This design was run with modified .lib files in place of the original ASAP7 PDK's. Gate delays, capacitances and power were changed (see the excerpt below), so these are not the results of the original ASAP7. The PDK's .lef, .gds and wire RC files are unchanged.

File: src/rtl/scomp_pkg.sv
// Shared types and constants for the serial two's-complement receiver.
package scomp_pkg;
  localparam int SCOMP_WIDTH = 4;
  typedef enum logic [1:0] {IDLE, SHIFT, FULL} state_e;
endpackage

File: src/rtl/negate_bit.sv
// Copy-until-first-one negation cell: passes bits through until the first 1, then inverts.
module negate_bit (
  input  logic clk,
  input  logic rst,
  input  logic clr,
  input  logic en,
  input  logic b,
  output logic nbit
);
  logic seen_q;
  logic seen_eff;

  // A frame's first bit must see seen=0 even though the register still holds the old frame.
  assign seen_eff = seen_q & ~clr;
  assign nbit     = b ^ seen_eff;

  always_ff @(posedge clk) begin
    if (rst)     seen_q <= 1'b0;
    else if (en) seen_q <= seen_eff | b;
  end
endmodule

File: src/rtl/serial_compliment_rx.sv
// LSB-first serial receiver that negates each WIDTH-bit frame and presents it in parallel.
// Optional overflow flag output enabled by defining SCOMP_OVF_EN.
module serial_compliment_rx
  import scomp_pkg::*;
#(
  parameter int WIDTH = SCOMP_WIDTH
) (
  input  logic             clk,
  input  logic             rst,
  input  logic             sin,
  input  logic             sin_valid,
  input  logic             sin_first,
  output logic             sin_ready,
  output logic [WIDTH-1:0] out_word,
  output logic             out_valid,
  input  logic             out_ready
`ifdef SCOMP_OVF_EN
  ,
  output logic             ovf
`endif
);
  localparam int CW = $clog2(WIDTH + 1);
  localparam logic [CW-1:0] LAST = CW'(WIDTH - 1);

  state_e           state_q, state_d;
  logic [CW-1:0]    cnt_q, cnt_d;
  logic [WIDTH-1:0] asm_q, asm_d, asm_shift;
  logic [WIDTH-1:0] out_word_q, out_word_d;
  logic             out_valid_q, out_valid_d;
  logic             acc, nbit;
`ifdef SCOMP_OVF_EN
  logic             ovf_q, ovf_d;
  assign ovf = ovf_q;
`endif

  assign sin_ready = (state_q != FULL) | out_ready;
  assign acc       = sin_valid & sin_ready;
  assign asm_shift = {nbit, asm_q[WIDTH-1:1]};
  assign out_word  = out_word_q;
  assign out_valid = out_valid_q;

  negate_bit u_neg (
    .clk  (clk),
    .rst  (rst),
    .clr  (sin_first),
    .en   (acc),
    .b    (sin),
    .nbit (nbit)
  );

  always_comb begin
    state_d     = state_q;
    cnt_d       = cnt_q;
    asm_d       = asm_q;
    out_word_d  = out_word_q;
    out_valid_d = out_valid_q;
`ifdef SCOMP_OVF_EN
    ovf_d       = ovf_q;
`endif
    case (state_q)
      IDLE: if (acc && sin_first) begin
        asm_d   = asm_shift;
        cnt_d   = CW'(1);
        state_d = SHIFT;
      end
      SHIFT: if (acc) begin
        asm_d = asm_shift;
        if (sin_first) begin
          cnt_d = CW'(1);
        end else if (cnt_q == LAST) begin
          out_word_d  = asm_shift;
          out_valid_d = 1'b1;
`ifdef SCOMP_OVF_EN
          // MSB set and nothing seen below it: the most-negative value negates to itself.
          ovf_d       = sin & nbit;
`endif
          cnt_d       = CW'(WIDTH);
          state_d     = FULL;
        end else begin
          cnt_d = cnt_q + CW'(1);
        end
      end
      FULL: if (out_ready) begin
        out_valid_d = 1'b0;
        if (acc && sin_first) begin
          asm_d   = asm_shift;
          cnt_d   = CW'(1);
          state_d = SHIFT;
        end else begin
          cnt_d   = '0;
          state_d = IDLE;
        end
      end
      default: state_d = IDLE;
    endcase
  end

  always_ff @(posedge clk) begin
    if (rst) begin
      state_q     <= IDLE;
      cnt_q       <= '0;
      asm_q       <= '0;
      out_word_q  <= '0;
      out_valid_q <= 1'b0;
`ifdef SCOMP_OVF_EN
      ovf_q       <= 1'b0;
`endif
    end else begin
      state_q     <= state_d;
      cnt_q       <= cnt_d;
      asm_q       <= asm_d;
      out_word_q  <= out_word_d;
      out_valid_q <= out_valid_d;
`ifdef SCOMP_OVF_EN
      ovf_q       <= ovf_d;
`endif
    end
  end
endmodule
File: config.mk
export PLATFORM = asap7
export DESIGN_NAME = serial_compliment_rx
export DESIGN_NICKNAME = d
export VERILOG_FILES = /design/src/rtl/scomp_pkg.sv /design/src/rtl/negate_bit.sv /design/src/rtl/serial_compliment_rx.sv
export SDC_FILE = /design/constraint.sdc
export NUM_CORES = 1
export LEC_CHECK = 0
export BC_NLDM_LIB_FILES = /design/modified/asap7sc7p5t_AO_RVT_FF_nldm_211120.lib /design/modified/asap7sc7p5t_INVBUF_RVT_FF_nldm_220122.lib /design/modified/asap7sc7p5t_OA_RVT_FF_nldm_211120.lib /design/modified/asap7sc7p5t_SIMPLE_RVT_FF_nldm_211120.lib /design/modified/asap7sc7p5t_SEQ_RVT_FF_nldm_220123.lib
export BUFFER_PORTS_ARGS = -buffer_cell BUFx4_ASAP7_75t_R
export CORE_UTILIZATION = 58
export CORNER = BC
export CTS_BUF_LIST = BUFx8_ASAP7_75t_R
export CTS_CLUSTER_DIAMETER = 8
export DETAILED_ROUTE_END_ITERATION = 7
export HOLD_SLACK_MARGIN = 5.0
export PLACE_DENSITY_LB_ADDON = 0.12
export REMOVE_ABC_BUFFERS = 1
export SKIP_CTS_REPAIR_TIMING = 1
export SLEW_MARGIN = 20
export SYNTH_ARGS = -nofsm -noshare
export SYNTH_HDL_FRONTEND = slang
export SYNTH_SLANG_ARGS = --single-unit
export TNS_END_PERCENT = 30
File: constraint.sdc
# times in ps, capacitances in fF
create_clock -name clk -period 180 [get_ports clk]
set_input_delay 9 -clock clk [delete_from_list [all_inputs] [get_ports clk]]
set_output_delay 9 -clock clk [all_outputs]
set_load 0.5 [all_outputs]
File: asap7_excerpts/config.mk
# Some lines of asap7/config.mk
# A value set with ?= is a default, which the design's own settings replace.
export DONT_USE_CELLS          = *x1p*_ASAP7* *xp*_ASAP7*
export DONT_USE_CELLS          += SDF* ICG*
export PLACE_DENSITY ?= 0.60
export MIN_ROUTING_LAYER       ?= M2
export MIN_CLK_ROUTING_LAYER   ?= M4
export MAX_ROUTING_LAYER       ?= M7
File: asap7_excerpts/tech.lef
# Some lines of asap7/lef/asap7_tech_1x_201209.lef
LAYER M1
  TYPE ROUTING ;
  DIRECTION VERTICAL ;
  PITCH 0.036 ;
  WIDTH 0.018 ;
END M1
LAYER M2
  TYPE ROUTING ;
  DIRECTION HORIZONTAL ;
  WIDTH 0.018 ;
  PITCH 0.045 0.036 ;
END M2
LAYER M3
  TYPE ROUTING ;
  DIRECTION VERTICAL ;
  PITCH 0.036 ;
  WIDTH 0.018 ;
END M3
LAYER M4
  TYPE ROUTING ;
  DIRECTION HORIZONTAL ;
  PITCH 0.048 ;
  WIDTH 0.024 ;
END M4
LAYER M5
  TYPE ROUTING ;
  DIRECTION VERTICAL ;
  PITCH 0.048 ;
  WIDTH 0.024 ;
END M5
LAYER M6
  TYPE ROUTING ;
  DIRECTION HORIZONTAL ;
  PITCH 0.064 ;
  WIDTH 0.032 ;
END M6
LAYER M7
  TYPE ROUTING ;
  DIRECTION VERTICAL ;
  PITCH 0.064 ;
  WIDTH 0.032 ;
  TYPE ROUTING ;
  DIRECTION VERTICAL ;
END M7
# Some lines of asap7/lef/asap7sc7p5t_28_R_1x_220121a.lef
SITE asap7sc7p5t
  CLASS CORE ;
  SIZE 0.054 BY 0.270 ;
END asap7sc7p5t
File: asap7_excerpts/setRC.tcl
# Some lines of asap7/setRC.tcl
# kohm/um and fF/um, for estimates until the routed wires are extracted.
set_layer_rc -layer M2 -resistance 4.62311E-02 -capacitance 1.84542E-01
set_layer_rc -layer M3 -resistance 3.63251E-02 -capacitance 1.53955E-01
set_layer_rc -layer M4 -resistance 2.03083E-02 -capacitance 1.89434E-01
set_layer_rc -layer M5 -resistance 1.93005E-02 -capacitance 1.71593E-01
set_layer_rc -layer M6 -resistance 1.18619E-02 -capacitance 1.76146E-01
set_layer_rc -layer M7 -resistance 1.25311E-02 -capacitance 1.47030E-01
set_wire_rc -signal -resistance 3.23151E-02 -capacitance 1.73323E-01
set_wire_rc -clock -resistance 5.13971E-02 -capacitance 1.44549E-01
File: asap7_excerpts/modified/cells.lib
/* modified .lib (not the original values) */
/* Excerpt of the modified library that the flow read. It holds, for a selection of cell families,
   the type with the most total area after synthesis of the first run. Some cells of the worst setup
   path after synthesis of the first run are included. Some of that path's arcs have their delay
   table, with only the index points near the path's slews and loads. Of an arc's conditions, only
   those that set its delay on the path are kept. Further tables are examples, with their first few
   index points only. Units and nominal conditions, the same in each file, are given once. Other
   cells, attributes and tables are omitted. */
/* /design/modified/asap7sc7p5t_AO_RVT_FF_nldm_211120.lib (modified) */
library (asap7sc7p5t_AO_RVT_FF_nldm_211120) {
  delay_model : table_lookup;
  capacitive_load_unit (1,ff);
  leakage_power_unit : "1pW";
  time_unit : "1ps";
  voltage_unit : "1V";
  nom_voltage : 0.77;
  lu_table_template (delay_template_7x7_x1) {
    variable_1 : input_net_transition;
    variable_2 : total_output_net_capacitance;
  }
  cell (AO21x1_ASAP7_75t_R) {
    area : 0.08748;
    leakage_power () {
      value : 44.2882;
    }
    pin (Y) {
      direction : output;
      function : "(A1 * A2) + (B)";
      max_capacitance : 46.08;
      timing () {
        related_pin : "A2";
        timing_sense : positive_unate;
        timing_type : combinational;
        cell_rise (delay_template_7x7_x1) {
          index_1 ("20, 40");
          index_2 ("0.72, 1.44");
          values ( \
            "14.9867, 17.1701", \
            "17.5241, 19.6951" \
          );
        }
      }
    }
    pin (A1) {
      direction : input;
      capacitance : 0.465006;
    }
    pin (A2) {
      direction : input;
      capacitance : 0.47563;
    }
    pin (B) {
      direction : input;
      capacitance : 0.475847;
    }
  }
}
/* /design/modified/asap7sc7p5t_INVBUF_RVT_FF_nldm_220122.lib (modified) */
library (asap7sc7p5t_INVBUF_RVT_FF_nldm_211120) {
  lu_table_template (delay_template_7x7_x1) {
    variable_1 : input_net_transition;
    variable_2 : total_output_net_capacitance;
  }
  power_lut_template (power_template_7x7_x1) {
    variable_1 : input_transition_time;
    variable_2 : total_output_net_capacitance;
  }
  cell (BUFx2_ASAP7_75t_R) {
    area : 0.0729;
    leakage_power () {
      value : 58.2757;
    }
    pin (Y) {
      direction : output;
      function : "A";
      max_capacitance : 92.16;
      internal_power () {
        related_pin : "A";
        rise_power (power_template_7x7_x1) {
          index_1 ("5, 10");
          index_2 ("1.44, 2.88");
          values ( \
            "0.295152, 0.308622", \
            "0.286318, 0.298046" \
          );
        }
      }
    }
    pin (A) {
      direction : input;
      capacitance : 0.432782;
    }
  }
  cell (BUFx6f_ASAP7_75t_R) {
    area : 0.1458;
    pin (Y) {
      direction : output;
      function : "A";
      max_capacitance : 184.32;
      timing () {
        related_pin : "A";
        timing_sense : positive_unate;
        timing_type : combinational;
        cell_rise (delay_template_7x7_x1) {
          index_1 ("5, 10");
          index_2 ("2.88, 5.76");
          values ( \
            "11.1796, 12.8783", \
            "12.7552, 14.4453" \
          );
        }
      }
    }
    pin (A) {
      direction : input;
      capacitance : 0.99987;
    }
  }
  cell (INVx1_ASAP7_75t_R) {
    area : 0.04374;
    leakage_power () {
      value : 22.5052;
    }
    pin (Y) {
      direction : output;
      function : "!A";
      max_capacitance : 46.08;
    }
    pin (A) {
      direction : input;
      capacitance : 0.60167;
    }
  }
  cell (INVx2_ASAP7_75t_R) {
    area : 0.05832;
    pin (Y) {
      direction : output;
      function : "!A";
      max_capacitance : 92.16;
      timing () {
        related_pin : "A";
        timing_sense : negative_unate;
        timing_type : combinational;
        cell_rise (delay_template_7x7_x1) {
          index_1 ("20, 40, 80");
          index_2 ("2.88, 5.76");
          values ( \
            "16.2186, 22.808", \
            "21.5296, 30.4705", \
            "29.0364, 40.9437" \
          );
        }
      }
    }
    pin (A) {
      direction : input;
      capacitance : 1.162;
    }
  }
}
/* /design/modified/asap7sc7p5t_OA_RVT_FF_nldm_211120.lib (modified) */
library (asap7sc7p5t_OA_RVT_FF_nldm_211120) {
  lu_table_template (delay_template_7x7_x1) {
    variable_1 : input_net_transition;
    variable_2 : total_output_net_capacitance;
  }
  power_lut_template (power_template_7x7_x1) {
    variable_1 : input_transition_time;
    variable_2 : total_output_net_capacitance;
  }
  cell (OA211x2_ASAP7_75t_R) {
    area : 0.11664;
    leakage_power () {
      value : 40.6519;
    }
    pin (Y) {
      direction : output;
      function : "(A1 * B * C) + (A2 * B * C)";
      max_capacitance : 92.16;
      timing () {
        related_pin : "B";
        timing_sense : positive_unate;
        timing_type : combinational;
        when : "(A1 * !A2 * C)";
        cell_rise (delay_template_7x7_x1) {
          index_1 ("5, 10");
          index_2 ("1.44, 2.88");
          values ( \
            "21.3843, 24.4591", \
            "22.475, 25.5489" \
          );
        }
      }
      internal_power () {
        related_pin : "C";
        when : "(!A1 * A2 * B)";
        rise_power (power_template_7x7_x1) {
          index_1 ("5, 10");
          index_2 ("1.44, 2.88");
          values ( \
            "0.164472, 0.168772", \
            "0.162947, 0.167101" \
          );
        }
      }
    }
    pin (A1) {
      direction : input;
      capacitance : 0.422109;
    }
    pin (A2) {
      direction : input;
      capacitance : 0.444927;
    }
    pin (B) {
      direction : input;
      capacitance : 0.340873;
    }
    pin (C) {
      direction : input;
      capacitance : 0.348864;
    }
  }
}
/* /design/modified/asap7sc7p5t_SIMPLE_RVT_FF_nldm_211120.lib (modified) */
library (asap7sc7p5t_SIMPLE_RVT_FF_nldm_250407) {
  lu_table_template (delay_template_7x7) {
    variable_1 : input_net_transition;
    variable_2 : total_output_net_capacitance;
  }
  cell (AND3x1_ASAP7_75t_R) {
    area : 0.08748;
    cell_leakage_power : 37.3997;
    leakage_power () {
      value : 37.3997;
    }
    pin (Y) {
      direction : output;
      function : "(A * B * C)";
      max_capacitance : 46.08;
    }
    pin (A) {
      direction : input;
      capacitance : 0.574923;
    }
    pin (B) {
      direction : input;
      capacitance : 0.538953;
    }
    pin (C) {
      direction : input;
      capacitance : 0.567967;
    }
  }
  cell (AND4x2_ASAP7_75t_R) {
    area : 0.11664;
    pin (Y) {
      direction : output;
      function : "(A * B * C * D)";
      max_capacitance : 92.16;
      timing () {
        related_pin : "B";
        timing_sense : positive_unate;
        timing_type : combinational;
        cell_rise (delay_template_7x7) {
          index_1 ("20, 40");
          index_2 ("2.88, 5.76, 11.52");
          values ( \
            "44.7684, 52.375, 65.2151", \
            "50.2177, 57.9074, 70.8059" \
          );
        }
      }
    }
    pin (A) {
      direction : input;
      capacitance : 0.578026;
    }
    pin (B) {
      direction : input;
      capacitance : 0.540005;
    }
    pin (C) {
      direction : input;
      capacitance : 0.538003;
    }
    pin (D) {
      direction : input;
      capacitance : 0.553606;
    }
  }
  cell (NAND2x1_ASAP7_75t_R) {
    area : 0.08748;
    cell_leakage_power : 51.116;
    leakage_power () {
      value : 51.116;
    }
    pin (Y) {
      direction : output;
      function : "(!A) + (!B)";
      max_capacitance : 46.08;
      timing () {
        related_pin : "A";
        timing_sense : negative_unate;
        timing_type : combinational;
        cell_rise (delay_template_7x7) {
          index_1 ("5, 10, 20");
          index_2 ("0.72, 1.44, 2.88");
          values ( \
            "7.44474, 9.36691, 13.1033", \
            "9.01822, 10.9519, 14.7137", \
            "11.8025, 14.1033, 18.0134" \
          );
        }
      }
    }
    pin (A) {
      direction : input;
      capacitance : 0.766076;
    }
    pin (B) {
      direction : input;
      capacitance : 0.76719;
    }
  }
  cell (NOR2x1_ASAP7_75t_R) {
    area : 0.08748;
    cell_leakage_power : 27.9825;
    leakage_power () {
      value : 27.9825;
    }
    pin (Y) {
      direction : output;
      function : "(!A * !B)";
      max_capacitance : 46.08;
      timing () {
        related_pin : "A";
        timing_sense : negative_unate;
        timing_type : combinational;
        cell_rise (delay_template_7x7) {
          index_1 ("5, 10, 20");
          index_2 ("0.72, 1.44, 2.88");
          values ( \
            "7.07036, 9.03887, 12.889", \
            "8.34035, 10.3717, 14.2411", \
            "9.97651, 12.3984, 16.6979" \
          );
        }
      }
    }
    pin (A) {
      direction : input;
      capacitance : 0.926024;
    }
    pin (B) {
      direction : input;
      capacitance : 0.938561;
    }
  }
  cell (OR3x1_ASAP7_75t_R) {
    area : 0.08748;
    cell_leakage_power : 30.5788;
    leakage_power () {
      value : 30.5788;
    }
    pin (Y) {
      direction : output;
      function : "(A) + (B) + (C)";
      max_capacitance : 46.08;
      timing () {
        related_pin : "A";
        timing_sense : positive_unate;
        timing_type : combinational;
        cell_rise (delay_template_7x7) {
          index_1 ("5, 10, 20");
          index_2 ("0.72, 1.44");
          values ( \
            "10.6845, 12.9107", \
            "12.1897, 14.4187", \
            "14.2456, 16.5067" \
          );
        }
      }
    }
    pin (A) {
      direction : input;
      capacitance : 0.575252;
    }
    pin (B) {
      direction : input;
      capacitance : 0.539605;
    }
    pin (C) {
      direction : input;
      capacitance : 0.568716;
    }
  }
  cell (XNOR2x2_ASAP7_75t_R) {
    area : 0.16038;
    cell_leakage_power : 72.5516;
    leakage_power () {
      value : 72.5516;
    }
    pin (Y) {
      direction : output;
      function : "(A * B) + (!A * !B)";
      max_capacitance : 92.16;
      timing () {
        related_pin : "A";
        timing_sense : non_unate;
        timing_type : combinational;
        cell_rise (delay_template_7x7) {
          index_1 ("5, 10, 20");
          index_2 ("1.44, 2.88, 5.76");
          values ( \
            "20.1132, 22.3126, 26.2613", \
            "21.234, 23.4386, 27.3833", \
            "23.1955, 25.3973, 29.3522" \
          );
        }
      }
    }
    pin (A) {
      direction : input;
      capacitance : 1.07142;
    }
    pin (B) {
      direction : input;
      capacitance : 1.0042;
    }
  }
}
/* /design/modified/asap7sc7p5t_SEQ_RVT_FF_nldm_220123.lib (modified) */
library (asap7sc7p5t_SEQ_RVT_FF_nldm_220123) {
  lu_table_template (delay_template_7x7) {
    variable_1 : input_net_transition;
    variable_2 : total_output_net_capacitance;
  }
  power_lut_template (passive_power_template_7x1) {
    variable_1 : input_transition_time;
  }
  cell (DFFHQNx1_ASAP7_75t_R) {
    area : 0.2916;
    leakage_power () {
      value : 55.7583;
    }
    pin (QN) {
      direction : output;
      function : "IQN";
      max_capacitance : 46.08;
      timing () {
        related_pin : "CLK";
        timing_sense : non_unate;
        timing_type : rising_edge;
        cell_fall (delay_template_7x7) {
          index_1 ("5, 10, 20");
          index_2 ("1.44, 2.88");
          values ( \
            "35.4311, 41.1498", \
            "36.9439, 42.664", \
            "39.6328, 45.3469" \
          );
        }
      }
    }
    pin (CLK) {
      direction : input;
      capacitance : 0.480249;
      internal_power () {
        when : "(!D * !QN)";
        fall_power (passive_power_template_7x1) {
          index_1 ("5, 10");
          values ( \
            "0.773734, 0.767489" \
          );
        }
      }
    }
    pin (D) {
      direction : input;
      capacitance : 0.571642;
    }
    ff (IQN,IQNN) {
      clocked_on : "CLK";
      next_state : "!D";
    }
  }
}
(results with the modified .lib)
Use of the excerpt's cells after synthesis of the first run
Instances and area: DFFHQNx1 (count 14, total area 4.082 um^2); OA211x2 (count 9, total area 1.050 um^2); BUFx2 (count 11, total area 0.802 um^2); INVx1 (count 14, total area 0.612 um^2); BUFx6f (count 4, total area 0.583 um^2); AND3x1 (count 6, total area 0.525 um^2); AO21x1 (count 5, total area 0.437 um^2); NAND2x1 (count 4, total area 0.350 um^2); NOR2x1 (count 4, total area 0.350 um^2); OR3x1 (count 2, total area 0.175 um^2); XNOR2x2 (count 1, total area 0.160 um^2); AND4x2 (count 1, total area 0.117 um^2); INVx2 (count 1, total area 0.058 um^2); types not in the excerpt (13) (count 16, total area 2.056 um^2); all cells (count 92, total area 11.358 um^2).

Worst setup path after synthesis of the first run, arc by arc
No wires, ideal clock.

Path type: flip-flop to flip-flop. Launch clock arrival: 0.0 ps.

Arc by arc: DFFHQNx1 (pins CLK to QN, transitions rise to fall, input slew 0.0 ps, fanout 4, load 2.69 fF, arc delay 38.9 ps); INVx2 (pins A to Y, transitions fall to rise, input slew 23.5 ps, fanout 6, load 3.34 fF, arc delay 18.3 ps); AND4x2 (pins B to Y, transitions rise to rise, input slew 22.4 ps, fanout 8, load 5.21 fF, arc delay 51.6 ps); AO21x1 (pins A2 to Y, transitions rise to rise, input slew 33.9 ps, fanout 1, load 0.34 fF, arc delay 15.6 ps); OA211x2 (pins B to Y, transitions rise to rise, input slew 5.9 ps, fanout 1, load 1.00 fF, arc delay 20.7 ps); BUFx6f (pins A to Y, transitions rise to rise, input slew 9.5 ps, fanout 1, load 0.57 fF, arc delay 11.3 ps).

Data arrival time: 156.2 ps. Data required time: 165.4 ps. Slack: 9.1 ps.

(results with the modified .lib)
==> results of run 1 <==
-- logic make-up (layout without fill, tap and decap cells) --
kind of cell,count (synthesis),count (layout),share of synthesized area (%)
buffers and inverters,31,36,18.7
xor gates and xnor gates,1,1,1.41
AOI/OAI and AO/OA,23,23,24.0
and+or+nand+nor,23,23,19.9
DFF,14,14,35.9
-- layout make-up --
class                           instances  area [um^2]
Clock buffer                            3        0.525
Clock inverter                          1       0.0583
Fill cell                             108         5.89
Inverter                               16        0.744
Multi-Input combinational cell         47         5.15
Sequential cell                        14         4.08
Tap cell                               32        0.933
Timing Repair Buffer                   16         1.52
-- sequential cells by signal, indices dropped and copies added, names as in the netlist --
register,cells
cnt_q,3
state_q,2
u_neg.seen_q,1
out_valid,1
asm_q,3
out_word,4
-- worst max-delay path, cell delays in order (launching register included) --
cell and delay [ps]:
DFFHQNx1 44, INVx2 10, BUFx3 16, OR3x1 31, BUFx4 24
-- synth_stat cells (2+ instances only) --
cell type	n
AND3x1	6
AO21x1	5
AO32x1	2
AOI211x1	2
BUFx2	11
BUFx6f	4
DFFHQNx1	14
INVx1	14
NAND2x1	4
NOR2x1	4
OA211x2	9
OAI22x1	2
OR3x1	2
-- power by group through the flow --
stage | logic [mW] | registers [mW] | clock network (mW)
6_report | 0.0317 | 0.133 | 0.139
5_1_grt | 0.0330 | 0.133 | 0.143
4_1_cts | 0.0300 | 0.133 | 0.139
3_5_place_dp | 0.0299 | 0.137 | 0
3_3_place_gp | 0.0296 | 0.136 | 0
2_1_floorplan | 0.0192 | 0.136 | 0
-- per-layer routing --
layer	up-vias	global-route usage, %
M7	-	0
M6	0	0
M5	0	1.86
M4	7	1.92
M3	37	10.3
M2	413	12.0
M1	312	-
-- worst max path at each step --
| stage | to | startpoint | slack [ps] |
|---|---|---|---|
| 6_report | sin_ready | state_q[0] | 13 |
| 5_1_grt | sin_ready | state_q[0] | 7 |
| 4_1_cts | sin_ready | state_q[0] | 13 |
| 3_5_place_dp | out_word[3] | state_q[0] | 23 |
| 3_3_place_gp | out_word[3] | state_q[1] | 25 |
| 2_1_floorplan | out_word[3] | state_q[0] | 20 |
-- stage by stage --
stage / setup WS (ps) / util (%) / power [mW] / hold slack (ps)
global route: 6.98 / 68.8 / 0.310 / 6.60
detailed placement: 22.8 / 64.6 / 0.166 / 22.7
floorplan: 20.5 / - / 0.155 / 3.52
finish: 12.8 / 68.8 / 0.304 / 5.83
global placement: 24.8 / 64.6 / 0.166 / 22.9
CTS: 12.7 / 67.7 / 0.303 / -11.7
-- placed cells by master, fill, tap and decap left out --
cell and instances:
BUFx8 3, OR3x1 2, OA21x2 1, BUFx2 3, AND4x2 1, OR3x4 1
OR5x1 1, OAI22x1 2, XNOR2x2 1, AO32x1 2, BUFx4 11, INVx2 2
AOI21x1 1, OA211x2 9, AOI211x1 2, INVx1 14, DFFHQNx1 14, AND4x1 1
NAND3x1 1, NOR2x1 4, BUFx3 2, NAND2x2 1, AND2x2 1, AO21x1 5
AOI22x1 1, AND3x1 6, NAND2x1 4, INVx3 1
==> results.md, run 1 <==
* Combinational power share at 10.4%
* Clock power share at 45.7%
* I/O Buffers at 11
* R2r setup slk at 26 ps
* Top_reg_cell synth: DFFHQNx1
* Share of layout cells above drive strength 1 at 38.1%
* Chip Width at 6.43 um
* Wire length on M4 at ~14 um
* Placed cells at around 120
* CP max FO at 5
* Final setup skew at 1.01 ps
* Final setup violating endpoints at 0
* # diodes at 0
* Slew margin rel. at 78.7%
* Cell area power density at 23,400 nW/um^2
* Pint at 0.248 mW
* Yosys reg bits at 14
* Fin nets at 104
* Number of buffers created by CTS at 3
* Hold Crit Start: sin_first
* Mean Syn Cell Area at 0.123 um^2
* Largest area contributor in the netlist: DFFHQNx1
* Syn Inst Count at 92
* Post-route insts no fill at 129
* Worst-path clk slew at 10 ps
* Final Cycle Share at approximately 93%
* CP endpoint kind: output port
* Drt wl/cell at 1.33 um
* Leakage at 4.35 nW
* Switch share at 18.3%
* Synth area leaders: DFFHQNx1 36%, OA211x2 9.2%, BUFx2 7.1%
* Status: finished clean
* Hold Path Depth at 3
* Switching Power at 0.0556 mW
* Post-Route WL at 171 um
* Cell area after layout at 13.0 um^2
* Worst R2R Path Depth at 3
* Starting utilization of the core area at 60.1%
* Crit path arrival time at roughly 160 ps
* Post-DRT Antenna Nets at 0
* Placeable core region at about 19 um^2
* Via count at about 770
* Setup_tns at 0 ps
* Max Slew Vio Count at 0
* Overall routing resource usage at 5.33%
* Final min period at around 170 ps
* RR Startpoint: state_q[1]
* Row count at 16
* Hold Path Class: in2reg
* Clock Latency Late Sink at 32 ps
* Detail Placement HPWL at 132 um
* Worst Hold Endpoint: u_neg.seen_q
* Sequential share of power at 43.8%
* Max clock buf depth at 2
* Largest net degree at the start of global routing at 14
* P&R area growth vs syn at 14.5%
* Die area at a little over 40 um^2
* DR iter-0 viols at 33
* RSZ-0062 raised after global routing: no
* Final hold violations at 0
* WP data required at 171 ps
* CTS tree: done
* Clock root cell: BUFx8
* Peak VDD IR at 8.01 mV
* First-pass GRT wire length at 287 um
* Synth cell types at 26
* Crit start category: flop
* Vias per cell at 5.96
* Router iterations before antenna repair at 2
* Seq/Total Area, Yosys at a little over a third
* DRC viols at 0
* Routed length on M3 at 85 um
* Htree depth at 1
* M2 wire length at 66 um
* Crit Path Category: reg2out
* Cell Area, Placed at 12.2 um^2
* I/O pin count at 12
* Reg-to-reg endpoint: out_word[2]
* Synth top area share at 35.9%
* Async set-reset flop share out of synthesis at 0%
* Highest metal used: M5
* Congestion Overflow GR at 0
* TritonCTS Sinks at 14
* Vias in the first global route at approximately 700
* Maxcap violations at 0
* Achievable frequency at 5980 MHz
* RD Place Congestion at 0.531
* Synth Warn # at 1
* Mapped Area at around 11 um^2
* Height of the die at roughly 6.4 um
* Slew @ Worst Pin at 68.0 ps
Note: power is estimated with default switching activity, not from simulation.
==> run 2, diff against run 1 <==
==> constraint.sdc (replaced) <==
# times in ps, capacitances in fF
create_clock -name clk -period 180 [get_ports clk]
set_input_delay 36 -clock clk [delete_from_list [all_inputs] [get_ports clk]]
set_output_delay 36 -clock clk [all_outputs]
set_load 0.5 [all_outputs]
(results with the modified .lib)
==> run 2 against run 1 <==
Net effect:
- count of clock-buffer cells in the layout is the same
- global-route usage grew 0.088 points
- largest power group unchanged
- non-clock buffer count grew 1
- fmax shrank 4.2%
- sequential share of layout area shrank 0.35 points
- worst setup slack lost 7.3 ps
- largest cell class unchanged
- highest routed layer unchanged
- power is essentially flat
- utilization grew 0.77 points
==> results.md, run 2 (synthesis gave the netlist of run 1 again) <==
* Post-Route WL at ~170 um
* M2 Use GR at 12.4%
* Vias in the first global route at 691
* M3 usage at 9.95%
* CTS tree: done
* GR peak layer: M2
* DRC viols at 0
* Htree depth at 1
* Slew margin rel. at about four fifths
* Fin nets at 105
* Leakage at 4.67 nW
* Hold Path Class: in2reg
* Worst-path clk slew at 10 ps
* Post-DRT Antenna Nets at 0
* WP data required at 144 ps
* Cell Area, Placed at 12.2 um^2
* Final hold violations at 0
* Sequential share of power at 43.8%
* Crit path arrival time at 138 ps
* Vias per cell at 5.88
* Commonest non-fill, non-tap cells in the layout: 14 x INVx1, 14 x DFFHQNx1, 11 x BUFx4, 9 x OA211x2
* Largest net degree at the start of global routing at 14
* Router iterations before antenna repair at 2
* Slew @ Worst Pin at approximately 68 ps
* Cell area power density at about 23,000 nW/um^2
* Switching Power at 0.0559 mW
* Crit Path Category: reg2out
* Congestion Overflow GR at 0
* Final setup skew at 1.13 ps
* # diodes at 0
* Routed length on M3 at 82 um
* Drt wl/cell at approximately 1.3 um
* CP max FO at 5
* DR iter-0 viols at 17
* Cell area after layout at 13.2 um^2
* Maxcap violations at 0
* Number of buffers created by CTS at 3
* Status: finished clean
* Final Cycle Share at 96.9%
* Clock power share at between 40 and 50%
* Combinational power share at 10.3%
* Clock Latency Late Sink at between 30 and 40 ps
* Placeable core region at 18.9 um^2
* Peak VDD IR at 9.39 mV
* Clock root cell: BUFx8
* Overall routing resource usage at under 10%
* I/O Buffers at 11
* Max clock buf depth at 2
* RSZ-0062 raised after global routing: no
* P&R area growth vs syn at 15.8%
* First-pass GRT wire length at 292 um
* RD Place Congestion at approximately 0.5
* M4 Use GR at between 2 and 2.5%
* CP endpoint kind: output port
* I/O pin count at 12
* Max reg flops at 4
* Final min period at 174 ps
* Achievable frequency at 5730 MHz
* Die area at just over 40 um^2
* Starting utilization of the core area at 60.1%
* Height of the die at 6.43 um
* Max Slew Vio Count at 0
* Wire length on M4 at about 14 um
* Util after Layout at 69.6%
* Detail Placement HPWL at 130 um
* Setup_tns at 0 ps
* Share of layout cells above drive strength 1 at 39.8%
* Switch share at between 10% and 20%
* Chip Width at 6.43 um
* Final setup violating endpoints at 0
* Crit start category: flop
* M2 wire length at ~70 um
* Row count at 16
* TritonCTS Sinks at 14
* Pint at approximately 0.25 mW
* Via count at 765
-- run 2: cell types whose count changed in the layout (fill, tap and decap cells not counted) --
cell / delta
OR3x2: +1
BUFx2: -3
BUFx3: +4
OR3x1: -1
-- run 2: worst paths after layout --
| kind | start | end | slack [ps] | depth (start not counted) |
|---|---|---|---|---|
| worst max-delay path | state_q[0] | sin_ready | 6 | 3 |
| worst min-delay path | rst | state_q[1] | 16 | 2 |
| worst max register to register | state_q[0] | out_word[2] | 14 | 5 |
| worst min register to register | out_valid | out_valid | 38 | 1 |
-- run 2: layer usage --
metal,share of wire (%),vias up
M1,-,314
M2,41,414
M3,48,32
M4,8.2,5
M5,1.8,0
M6,0,0
M7,0,-
-- run 2: worst max-delay path, stage by stage, from the launching register on --
cell and delay [ps]:
DFFHQNx1 40, INVx2 14, OR3x2 31, BUFx4 20
-- run 2: layout make-up --
cell class | count | area, um^2
Sequential cell | 14 | 4.08
Multi-Input combinational cell | 47 | 5.16
Inverter | 16 | 0.744
Timing Repair Buffer | 17 | 1.65
Clock inverter | 1 | 0.0583
Clock buffer | 3 | 0.525
Fill cell | 96 | 5.74
Tap cell | 32 | 0.933
-- run 2: stage by stage --
stage               hold slack [ps]  total power [mW]  std cells  setup slack (ps)
floorplan                      30.5             0.155         77              20.5
global placement               38.0             0.166        122              12.1
detailed placement             37.8             0.166        122              10.7
CTS                            15.4             0.303        126             -18.4
global route                   15.7             0.308        130              1.64
finish                         15.7             0.304        130              5.55
-- run 2: power groups by stage --
stage	sequential (mW)	combinational (mW)	clock, mW
global route	0.133	0.0326	0.143
CTS	0.133	0.0298	0.139
floorplan	0.136	0.0192	0
finish	0.133	0.0312	0.139
detailed placement	0.137	0.0296	0
global placement	0.137	0.0294	0
==> run 3, diff against run 2 <==
--- a/config.mk
+++ b/config.mk
@@ -14,6 +14,7 @@
 export DETAILED_ROUTE_END_ITERATION = 7
 export HOLD_SLACK_MARGIN = 5.0
 export PLACE_DENSITY_LB_ADDON = 0.12
+export RECOVER_POWER = 100
 export REMOVE_ABC_BUFFERS = 1
 export SKIP_CTS_REPAIR_TIMING = 1
 export SLEW_MARGIN = 20
(results with the modified .lib)
==> run 3 against run 2 <==
Net effect:
- power is 0.25% lower
- first-iteration DRC count stayed put
- register-to-register slack worse by 5 ps
- sequential power hardly changed
- die area stayed put
- non-clock buffer count stayed put
- global-route usage stayed put
- utilization is 0.46 points lower
- clock power hardly changed
- flip-flop and latch count stayed put
- final area is 0.67% lower
==> results.md, run 3 (synthesis gave the netlist of run 1 again) <==
* Status: finished clean
* Hold Path Class: in2reg
* Clock root cell: BUFx8
* Clock Latency Late Sink at 32 ps
* CP endpoint kind: output port
* Drt wl/cell at 1.31 um
* Placeable core region at 18.9 um^2
* Peak VDD IR at 9.36 mV
* # diodes at 0
* Die area at between 40 and 50 um^2
* CP Launch Point: state_q[0]
* Worst R2R Path Depth at 5
* Slew margin rel. at just under 80%
* R2r setup slk at ~9.4 ps
* Slew @ Worst Pin at around 67 ps
* Number of buffers created by CTS at 3
* First-pass GRT wire length at 292 um
* GR peak layer: M2
* Worst-path clk slew at 10 ps
* Overall routing resource usage at between 5 and 6%
* Multi-input gate area at 5.10 um^2
* Vias in the first global route at a little under 700
* DRC viols at 0
* Post-route insts no fill at 130
* Htree depth at 1
* Placed cells at 122
* Crit path arrival time at ~140 ps
* FILL cells at 97
* Critical path buffers and inverters at 2
* Router iterations before antenna repair at 2
* Crit Path Category: reg2out
* TritonCTS Sinks at 14
* M3 usage at about 10%
* RR Startpoint: state_q[0]
* I/O pin count at 12
* M2 Use GR at 12.4%
* Detail Placement HPWL at between 100 and 150 um
* P&R area growth vs syn at 15.0%
* Final Cycle Share at a little over nine tenths
* Setup_tns at 0 ps
* Critical Path Sink: sin_ready
* M4 Use GR at 2.42%
* Max Slew Vio Count at 0
* Crit-path cells: INVx2 -> OR3x2 -> BUFx4
* RSZ-0062 raised after global routing: no
* I/O Buffers at 11
* Pre-CTS setup slack at 10.7 ps
* Final min period at 174 ps
* Highest cell delay on the worst timing path at 39 ps
* Critical Path Slowest Stage Cell: DFFHQNx1
* Cell area power density at 23,200 nW/um^2
* Crit start category: flop
* Row count at 16
* Leakage at 4.58 nW
* Post-Route WL at 170 um
* Maxcap violations at 0
* CP max FO at 5
* Final setup violating endpoints at 0
* Congestion Overflow GR at 0
* Via count at ~760
* Commonest non-fill, non-tap cells in the layout: 14 x INVx1, 14 x DFFHQNx1, 11 x BUFx4, 9 x OA211x2, 6 x AND3x1
* Crit. path cell count at 3
* Vias per cell at 5.84
* DR iter-0 viols at 17
* Reg-to-reg endpoint: out_word[2]
* Final hold violations at 0
* CTS tree: done
* Max clock buf depth at 2
* WP data required at 144 ps
* Post-DRT Antenna Nets at 0
* Largest delay share family, worst path: flip-flops
* Fin worst setup slack at between 6 and 7 ps
* Starting utilization of the core area at 60.1%
* Chip Width at around 6.4 um
* Achievable frequency at 5750 MHz
* RD Place Congestion at 0.514
* Final setup skew at ~1.2 ps
* Share of layout cells above drive strength 1 at 38.8%
* Fin nets at between 100 and 150
* Register area at 4.08 um^2
* Height of the die at 6.43 um
* Largest net degree at the start of global routing at 14
* Max reg flops at 4
[run 3: changes by cell type in the layout (fill, tap and decap cells not counted)]
cell / change
BUFx2: +2
BUFx3: -2
NAND2x1: +1
NAND2x2: -1
[run 3: metrics by stage]
stage | total power, mW | hold slack [ps] | instance area, um^2 | utilization [%]
after floorplan | 0.155 | 30.5 | 9.97 | -
after global placement | 0.166 | 38.0 | 12.2 | 64.6
after detailed placement | 0.166 | 37.8 | 12.2 | 64.6
after CTS | 0.303 | 15.4 | 12.8 | 67.7
after global routing | 0.308 | 15.7 | 13.1 | 69.1
final | 0.303 | 15.8 | 13.1 | 69.1
[run 3: layout make-up]
class	count	area share, %
Clock buffer	3	4.02
Clock inverter	1	0.446
Inverter	16	5.69
Multi-Input combinational cell	47	39.1
Sequential cell	14	31.2
Tap cell	32	7.14
Timing Repair Buffer	17	12.4
[run 3: per-layer routing]
layer,routed length [um],vias to the layer above
M1,-,314
M2,69,411
M3,82,29
M4,14,5
M5,3,0
M6,0,0
M7,0,-
[run 3: worst min path at each step]
stage,startpoint,endpoint,slack (ps),cells after the start
finish,rst,state_q[1],16,2
CTS,rst,state_q[1],15,2
global route,rst,state_q[1],16,2
floorplan,rst,state_q[1],31,1
detailed placement,out_valid,out_valid,38,1
global placement,out_valid,out_valid,38,1
[run 3: power breakdown]
group / internal (mW) / switching (mW)
combinational: 0.0169 / 0.0139
sequential: 0.130 / 0.00257
clock: 0.100 / 0.0390
